<file path="config.mk">
export PLATFORM = asap7
export DESIGN_NAME = fetch_unit
export DESIGN_NICKNAME = d
export VERILOG_FILES = /design/src/rtl/fetch_unit_pkg.sv /design/src/rtl/fetch_unit.sv
export SDC_FILE = /design/constraint.sdc
export NUM_CORES = 1
export LEC_CHECK = 0
export BUFFER_PORTS_ARGS = -buffer_cell BUFx2_ASAP7_75t_R
export CORE_ASPECT_RATIO = 1.4
export CORE_MARGIN = 2
export CORE_UTILIZATION = 30
export CORNER = BC
export CTS_CLUSTER_DIAMETER = 40
export DETAILED_ROUTE_END_ITERATION = 7
export HOLD_SLACK_MARGIN = 2.0
export PLACE_DENSITY = 0.55
export SLEW_MARGIN = 20
export SYNTH_ARGS = -nofsm -noshare
export SYNTH_HDL_FRONTEND = slang
export SYNTH_SLANG_ARGS = --single-unit
</file>
<file path="constraint.sdc">
# times in ps, capacitances in fF
create_clock -name clk -period 500 [get_ports clk]
set_input_delay 125 -clock clk [delete_from_list [all_inputs] [get_ports clk]]
set_output_delay 125 -clock clk [all_outputs]
set_load 2 [all_outputs]
</file>
<file path="src/rtl/fetch_unit_pkg.sv">
// fetch_unit_pkg: instruction encodings shared by the fetch and decode stages.
package fetch_unit_pkg;
  localparam logic [5:0] NOP_OP = 6'h13;
  localparam logic [63:0] NOP_BUNDLE = {NOP_OP, 26'b0, NOP_OP, 26'b0};
endpackage

</file>
<file path="src/rtl/fetch_unit.sv">
// fetch_unit: fetches 64-bit bundles from a synchronous BRAM, holds on interlock, redirects on branch.
module fetch_unit
  import fetch_unit_pkg::*;
#(
  parameter int unsigned ADDR_W = 14,
  parameter logic [31:0] RESET_PC = 32'd0
) (
  input  logic              clk,
  input  logic              rstn,
  input  logic              interlock,
  input  logic              branch_flag,
  input  logic [31:0]       branch_pc,
  output logic [ADDR_W-1:0] imem_addr,
  output logic              imem_en,
  input  logic [63:0]       imem_dout,
  output logic [31:0]       pc,
  output logic [63:0]       inst
);
  logic [31:0] fpc_q, fpc_d, pc_q, pc_d;
  logic        v_q, v_d, held_q, held_d;
  logic [63:0] hold_q, hold_d;
  assign imem_addr = fpc_q[ADDR_W-1:0];
  assign imem_en   = ~held_q;
  assign pc        = v_q ? pc_q : 32'd0;
  assign inst      = ~v_q ? NOP_BUNDLE : (held_q ? hold_q : imem_dout);
  always_comb begin
    fpc_d  = fpc_q;
    pc_d   = pc_q;
    v_d    = v_q;
    held_d = held_q;
    hold_d = hold_q;
    if (branch_flag) begin
      fpc_d  = branch_pc;
      v_d    = 1'b0;
      held_d = 1'b0;
    end else if (interlock) begin
      // A bubble already shows a constant Nop, so only a valid bundle is captured.
      if (v_q && !held_q) begin
        hold_d = imem_dout;
        held_d = 1'b1;
      end
    end else begin
      pc_d   = fpc_q;
      v_d    = 1'b1;
      fpc_d  = fpc_q + 32'd1;
      held_d = 1'b0;
    end
  end
  always_ff @(posedge clk) begin
    if (!rstn) begin
      fpc_q  <= RESET_PC;
      pc_q   <= 32'd0;
      v_q    <= 1'b0;
      held_q <= 1'b0;
      hold_q <= NOP_BUNDLE;
    end else begin
      fpc_q  <= fpc_d;
      pc_q   <= pc_d;
      v_q    <= v_d;
      held_q <= held_d;
      hold_q <= hold_d;
    end
  end
endmodule
</file>
==> out/metrics.csv, run 1 <==
metric,value,unit
total CTS buffers,17,
gr usage total,6.70,%
fmax,2500,MHz
"flops & latches, synth",130,
layout cell share with drive strength beyond 1,48.0,%
Critical-path top delay cell,DFFHQNx1,
TritonCTS clock tree,done,
Clock Skew,4.97,ps
placed inst area,119,um^2
Worst Path Arrival,274,ps
post-cts resize count,0,
# diodes,0,
dpl ws,135,ps
HPWL after detailed placement,2.15,mm
combinational share of power,10.9,%
initial core utilization,30.6,%
Slowest Stage Delay on Critical Path,43,ps
P&R area growth vs syn,21.1,%
largest net degree at the start of global routing,80,
clock-pin slew on the worst setup and hold paths,12,ps
DR pass1 iterations,4,
Synth top area share,36.1,%
Synthesized Nets,941,
P_leak,83.4,nW
Final Wtd Congestion,0.533,
drt total wl,2.96,mm
Post-Syn Area per Cell,0.125,um^2
xor and xnor area share after synthesis,0.611,%
DR iter-0 viols,262,
nets,1089,
wire per inst,2.54,um
status,"complete, no violations",
# H-tree levels,4,
Die Y,26.1,um
Seq. cell area,37.9,um^2
M4 WL,302,um
Clock Tree Buf Depth,2,
post-synthesis compound-gate area fraction,25.6,%
Worst setup EP type,primary output,
largest family of logic cells by synthesized area,simple AND/OR/NAND/NOR gates,
FILL cells,1724,
setup_tns,0,ps
DR WL M3,1.29,mm
Core Area,344,um^2
fin. max-slew vios,0,
crit-path max FO,79,
dominant synthesized flop cell,DFFHQNx1,
"area leader, netlist",DFFHQNx1,
P_sw,297,uW
wl on M2,1.23,mm
final worst slack,101,ps
"Seq/Total Area, Yosys",36.1,%
Post-CTS Setup Bufs,0,
min cycle time layout,399,ps
worst-margin pin slew,195,ps
Final Setup Violations,0,
final hold vios,0,
# port buffers,210,
Die X,19.8,um
synthesis warning total,1,
switching share of power,25.4,%
Clock power frac,51.9,%
clk sink count,130,
ordered cell list for the critical path,"INVx3, BUFx6f, NAND2x1, OA211x2, BUFx2",
largest cells by area after synthesis,"DFFHQNx1, OA211x2, NAND2x1",
average vias per placed instance,7.13,
Synth top cells by count,"NAND2x1, OA211x2, DFFHQNx1",
top-count cell post-synth,NAND2x1,
Cells after Synth,841,
Pwr Density,9190,mW/mm^2
Peak VDD IR,0.00432,V
row cnt,81,
Int Power,873,uW
Hold Buf Count CTS,0,
grt total ovfl,0,
sequential power share,37.2,%
WS Path Type,flop to primary output,
Post-synth ARST share,0,%
CTS root buffer,BUFx8,
number of global-route vias before repair,7413,
DR vias,8304,
post-synth design cell area,105,um^2
"Distinct cells, synth",32,
Multi-input gate area,58.5,um^2
crit start category,flop,
Die Footprint,518,um^2
worst skew pair latency,60,ps
relative slew slack,39.0,%
crit share post-route,79.9,%
Critical Path RT,375,ps
post-layout instance area,127,um^2
min-delay worst type,flop to flop,
ANT nets after route,0,
I/O pins,211,
Adder-Cell Fraction of Synth Area,0,%
RSZ-0062 raised after global routing,no,
Simple-Gate Fraction of Synth Area,29.4,%
global-route wire length before repair,4.36,mm
# Max-Cap Violations,0,
DRC violations left,0,
power groups by stage:
stage	clock network [mW]	logic (mW)	registers, mW
6_report	0.607	0.127	0.435
5_1_grt	0.629	0.135	0.436
4_1_cts	0.616	0.129	0.435
3_5_place_dp	0	0.128	0.446
3_3_place_gp	0	0.128	0.446
2_1_floorplan	0	0.0942	0.442
critical path: cells and delay by family, from the launching register on:
kind | cells | cell delay, ps
flip-flops | 1 | 43
AO/OA/AOI/OAI | 1 | 24
buffers and inverters | 3 | 55
AND/OR/NAND/NOR | 1 | 33
registers in the layout, summed over array words and instances, names as in the netlist:
signal  flops
hold_q     64
fpc_q      32
pc_q       32
held_q      1
v_q         1
cells by family (layout without fill, tap and decap cells):
logic type,count (synthesis),in the layout
flops,130,130
buf+inv,132,293
xor+xnor,4,4
simple gates,342,342
compound gates,233,233
cell type report:
cell class                 instances  share of cell area [%]
multi-input combinational        579                    46.0
clock buffer                      22                    5.16
sequential                       130                    29.8
tap                              162                    3.71
clock inverter                    10                   0.974
inverter                          39                    1.36
timing repair buffer             222                    13.0
cells in the final DEF (no fill, tap or decap), types with 4 or more instances in the layout:
cell type / n
OAI21x1: 12
AO21x1: 27
AND2x2: 23
OR2x2: 27
INVx5: 6
AOI21x1: 6
OR3x1: 25
DFFHQNx1: 130
AO221x1: 6
AND3x1: 23
INVx1: 38
BUFx3: 8
BUFx16f: 16
OR5x1: 7
AO32x1: 12
NOR3x1: 4
BUFx6f: 4
NAND2x1: 158
NOR2x1: 45
BUFx2: 210
OA211x2: 153
OA21x2: 10
AND4x1: 4
OR4x1: 22
final timing paths:
path                              start                      end  slack, ps  depth (start not counted)
hold reg to reg   pc_q[11]$_SDFFE_PN0P_    pc_q[11]$_SDFFE_PN0P_         43                          1
setup reg to reg       v_q$_SDFFE_PP0N_  hold_q[27]$_SDFFE_PN1P_        228                          5
setup / recovery    held_q$_SDFFE_PP0P_                  inst[9]        101                          5
hold / removal    pc_q[11]$_SDFFE_PN0P_    pc_q[11]$_SDFFE_PN0P_         43                          1
through the flow:
stage          cells  hold slack [ps]  power, mW  utilization [%]
3_3_place_gp    1132             43.0      0.574             34.8
4_1_cts         1164             43.4       1.18             37.0
3_5_place_dp    1132             43.1      0.574             34.8
5_1_grt         1164             46.0       1.20             37.0
6_report        1164             43.0       1.17             37.0
2_1_floorplan    841             39.5      0.536                -
metal layers:
metal  vias to the layer above  GRT usage, %  part of all wire (%)
M7                           -             0                     0
M6                           0             0                     0
M5                           0          2.44                   4.6
M4                         100          2.70                    10
M3                         474          12.2                    44
M2                        4467          15.6                    42
M1                        3263             -                     -
(Power assumes the default switching activity.)
==> run 2, diff against run 1 <==
Settings changed: PLACE_DENSITY 0.55 to 0.56.
Clock period 500 ps to 325 ps, I/O delays scaled along.
==> out/metrics.csv, run 2 (synthesis results as in run 1) <==
metric,value,unit,change
status,"complete, no violations",,
largest net degree at the start of global routing,58,,-28%
final hold vios,0,,unchanged
Critical Path RT,244,ps,-131 ps
I/O pins,211,,unchanged
clock-pin slew on the worst setup and hold paths,10,ps,about the same
Hold Buf Count CTS,0,,unchanged
crit start category,flop,,
fin. max-slew vios,0,,unchanged
layout cell share with drive strength beyond 1,48.5,%,+0.46 points
# Max-Cap Violations,0,,unchanged
min-delay worst type,primary input to flop,,
worst skew pair latency,61,ps,about the same
ANT nets after route,0,,unchanged
Clock Tree Buf Depth,2,,unchanged
post-route insts no fill,1173,,+0.77%
crit-path max FO,56,,-29%
Post-CTS Setup Bufs,0,,unchanged
"Power, Total",1.92,mW,+64%
Die Y,26.1,um,unchanged
Die Footprint,518,um^2,unchanged
clk sink count,130,,unchanged
# diodes,0,,unchanged
row cnt,81,,unchanged
Clock Skew,4.93,ps,-0.0404 ps
global-route wire length before repair,4.47,mm,+2.6%
Die X,19.8,um,unchanged
crit share post-route,98.6,%,
Pwr Density,14900,mW/mm^2,+62%
TritonCTS clock tree,done,,
DR vias,8433,,+1.6%
Worst Path Arrival,239,ps,-35 ps
Worst setup EP type,primary output,,
most frequent cells in the layout,"BUFx2, NAND2x1, OA211x2",,
top flop regs,"hold_q x64, fpc_q x32, pc_q x32",,
average vias per placed instance,7.19,,+0.77%
DRC violations left,0,,unchanged
initial core utilization,30.6,%,unchanged
RSZ-0062 raised after global routing,no,,
Core Area,344,um^2,unchanged
Largest Register,hold_q,,
wire per inst,2.56,um,+0.51%
DR iter-0 viols,302,,+15%
HPWL after detailed placement,2.23,mm,+3.9%
"commonest non-fill, non-tap cell in the layout",BUFx2,,
nets,1098,,+0.83%
hold depth,2,,+1
relative slew slack,60.0,%,+21 points
post-cts resize count,0,,unchanged
total CTS buffers,17,,unchanged
P&R area growth vs syn,22.8,%,
Peak VDD IR,0.00667,V,+54%
CTS root buffer,BUFx8,,
P_leak,85.5,nW,+2.5%
Worst R2R Path Depth,4,,-1
drt total wl,3.00,mm,+1.3%
setup_tns,0,ps,unchanged
Largest register FFs,64,,unchanged
fmax,3120,MHz,
grt total ovfl,0,,unchanged
Cell Count Post-Placement,1141,,+0.80%
DR pass1 iterations,3,,-1
min cycle time layout,320,ps,
# port buffers,210,,unchanged
# H-tree levels,4,,unchanged
number of global-route vias before repair,7578,,+2.2%
gr usage total,6.84,%,+0.15 points
worst-margin pin slew,128,ps,-67.0 ps
Final Wtd Congestion,0.535,,+0.34%
WS Path Type,flop to primary output,,
Final Setup Violations,0,,unchanged
-- run 2: final cells by class --
| class | instances | area (um^2) |
|---|---|---|
| Fill cell | 1687 | 215 |
| Multi-Input combinational cell | 579 | 58.5 |
| Sequential cell | 130 | 37.9 |
| Timing Repair Buffer | 231 | 17.5 |
| Clock buffer | 28 | 8.27 |
| Tap cell | 162 | 4.72 |
| Inverter | 39 | 1.74 |
| Clock inverter | 4 | 0.423 |
-- run 2: worst paths after layout --
path                         startpoint                      to  slack, ps
setup reg to reg  fpc_q[1]$_SDFFE_PN0P_  fpc_q[17]$_SDFFE_PN0P_         88
hold / removal             branch_pc[0]   fpc_q[0]$_SDFFE_PN0P_         42
hold reg to reg   pc_q[11]$_SDFFE_PN0P_   pc_q[11]$_SDFFE_PN0P_         46
setup / recovery       v_q$_SDFFE_PP0N_                 inst[7]          5
-- run 2: power by group --
group / total [mW] / leakage (nW) / internal [mW] / switching (mW)
combinational: 0.197 / 55.9 / 0.103 / 0.0944
clock: 1.05 / 8.62 / 0.737 / 0.317
sequential: 0.670 / 21.0 / 0.639 / 0.0314
total: 1.92 / 85.5 / 1.48 / 0.443
-- run 2: layer usage --
layer / share of wire, % / wire (um) / track usage, %
M7: 0 / 0 / 0
M2: 40 / 1200 / 15.5
M3: 45 / 1340 / 12.5
M5: 4.4 / 132 / 2.32
M4: 11 / 328 / 3.30
M6: 0 / 0 / 0
-- run 2: worst max-delay path, stage by stage, from the launching register on --
cell      delay (ps)
DFFHQNx1          39
INVx1             15
BUFx3             32
OA211x2           53
BUFx2             18
-- run 2: through the flow --
step / area (um^2) / hold slack, ps / utilization (%) / setup WS [ps]
floorplan: 105 / 39.5 / - / 92.1
global placement: 120 / 47.0 / 35.0 / 69.1
detailed placement: 120 / 45.8 / 35.0 / 66.9
CTS: 129 / 39.2 / 37.5 / 7.48
global route: 129 / 38.8 / 37.5 / 1.09
finish: 129 / 41.7 / 37.5 / 4.68
==> run 3, diff against run 2 <==
Settings changed: BUFFER_PORTS_ARGS -buffer_cell BUFx2_ASAP7_75t_R to not set, CORE_MARGIN 2 to 1.2, CORE_UTILIZATION 30 to 45, DONT_BUFFER_PORTS set to 1, PLACE_DENSITY 0.56 to 0.67.
==> out/metrics.csv, run 3 (synthesis results as in run 1) <==
metric,value,unit,change
top flop regs,"hold_q x64, fpc_q x32, pc_q x32",,
clk sink count,130,,unchanged
ordered cell list for the critical path,"INVx5, BUFx3, NAND2x1, OA211x2",,
ANT nets after route,0,,unchanged
DR pass1 iterations,4,,+1
Die X,15.3,um,-23%
row cnt,66,,-19%
crit start category,flop,,
initial core utilization,45.9,%,+15 points
fmax,3140,MHz,+0.68%
# H-tree levels,4,,unchanged
CTS root buffer,BUFx4,,
worst skew pair latency,64,ps,+3 ps
largest net degree at the start of global routing,133,,+130%
TritonCTS clock tree,done,,
"Power, Total",1.46,mW,-24%
fin. max-slew vios,0,,unchanged
WS Path Type,flop to primary output,,
Peak VDD IR,0.00428,V,-36%
Largest Register,hold_q,,
Critical-path top delay cell,DFFHQNx1,,
Core Area,229,um^2,-33%
RSZ-0062 raised after global routing,no,,
# port buffers,0,,-100%
gr usage total,9.19,%,+2.3 points
crit share post-route,97.9,%,-0.67 points
wire per inst,2.63,um,+2.9%
setup_tns,0,ps,unchanged
"commonest non-fill, non-tap cell in the layout",NAND2x1,,
Final Wtd Congestion,0.545,,+1.9%
DR iter-0 viols,327,,+8.3%
Final Setup Violations,0,,unchanged
worst-margin pin slew,148,ps,+20.1 ps
reg2reg setup slack,81,ps,-7 ps
# Max-Cap Violations,0,,unchanged
grt total ovfl,0,,unchanged
Clock Tree Buf Depth,2,,unchanged
Worst setup EP type,primary output,,
Die Y,20.5,um,-22%
nets,884,,-19%
Post-CTS Setup Bufs,0,,unchanged
P&R area growth vs syn,3.64,%,
Clock Skew,5.34,ps,+0.406 ps
average vias per placed instance,8.14,,+13%
post-route insts no fill,929,,-21%
most frequent cells in the layout,"NAND2x1, OA211x2, DFFHQNx1",,
Die Footprint,314,um^2,-39%
Slowest Stage Delay on Critical Path,52,ps,-2 ps
HPWL after detailed placement,1.79,mm,-20%
final hold vios,0,,unchanged
worst hold slack,25.6,ps,-16.1 ps
FILL cells,1134,,-33%
min-delay worst type,primary input to flop,,
Cell Count Post-Placement,897,,-21%
status,"complete, no violations",,
I/O pins,211,,unchanged
Critical Path RT,244,ps,about the same
DRC violations left,0,,unchanged
Pwr Density,13400,mW/mm^2,-9.9%
Worst Path Arrival,237,ps,-2 ps
drt total wl,2.44,mm,-19%
number of global-route vias before repair,6979,,-7.9%
# diodes,0,,unchanged
DR vias,7561,,-10%
P_leak,69.9,nW,-18%
relative slew slack,53.7,%,-6.3 points
clock-pin slew on the worst setup and hold paths,11,ps,about the same
layout cell share with drive strength beyond 1,34.6,%,-14 points
min cycle time layout,318,ps,-2.16 ps
crit-path max FO,48,,-14%
Largest register FFs,64,,unchanged
total CTS buffers,17,,unchanged
global-route wire length before repair,3.67,mm,-18%
==> run 3: cell types whose count changed in the layout (fill, tap and decap cells not counted), moves of 2 or more <==
cell	delta
BUFx2	-208
BUFx10	+16
BUFx4f	-3
INVx3	+6
BUFx6f	-2
INVx5	-2
BUFx24	-4
BUFx16f	-16
==> run 3: timing repair <==
item                       4_1_cts  5_1_grt
setup endpoints to repair        0       43
resized for setup                0        2
hold buffers                     0        0
==> run 3: worst max-delay path: cells and delay by family, from the launching register on <==
| kind | cells | cell delay (ps) |
|---|---|---|
| buffers and inverters | 2 | 65 |
| flip-flops | 1 | 52 |
| AO/OA/AOI/OAI | 1 | 29 |
| AND/OR/NAND/NOR | 1 | 8 |
==> run 3: report_power, final <==
| group | leakage (nW) | internal (mW) | switching (mW) | total, mW |
|---|---|---|---|---|
| Sequential | 21.0 | 0.638 | 0.0317 | 0.669 |
| Combinational | 44.2 | 0.0676 | 0.0646 | 0.132 |
| Clock | 4.77 | 0.410 | 0.251 | 0.660 |
| Total | 69.9 | 1.11 | 0.347 | 1.46 |
==> run 3: final timing paths <==
kind / start / end / depth (start not counted)
worst max register to register: held_q$_SDFFE_PP0P_ / hold_q[11]$_SDFFE_PN0P_ / 5
worst max-delay path: held_q$_SDFFE_PP0P_ / inst[22] / 4
worst min-delay path: imem_dout[38] / hold_q[38]$_SDFFE_PN0P_ / 1
worst min register to register: pc_q[11]$_SDFFE_PN0P_ / pc_q[11]$_SDFFE_PN0P_ / 1
==> run 3: area by class of cell <==
cell class | count | area, um^2 | area share (%)
Clock buffer | 25 | 4.72 | 4.34
Tap cell | 132 | 3.85 | 3.54
Inverter | 39 | 1.76 | 1.62
Clock inverter | 7 | 0.510 | 0.469
Timing Repair Buffer | 17 | 1.66 | 1.53
Multi-Input combinational cell | 579 | 58.5 | 53.7
Sequential cell | 130 | 37.9 | 34.8
==> run 3: per-stage QoR <==
stage / utilization, % / worst slack (ps) / instance area, um^2
2_1_floorplan: - / 92.1 / 105
3_3_place_gp: 45.2 / 70.9 / 104
3_5_place_dp: 45.2 / 68.8 / 104
4_1_cts: 47.5 / 0.762 / 109
5_1_grt: 47.5 / 1.43 / 109
6_report: 47.5 / 6.84 / 109
==> run 3: metal layers <==
layer | routed length, um | vias to the layer above | track usage (%)
M5 | 165 | 2 | 3.89
M7 | 0 | - | 0
M4 | 255 | 143 | 3.51
M1 | - | 2853 | -
M3 | 1200 | 491 | 19.2
M2 | 817 | 4072 | 18.2
M6 | 0 | 0 | 0
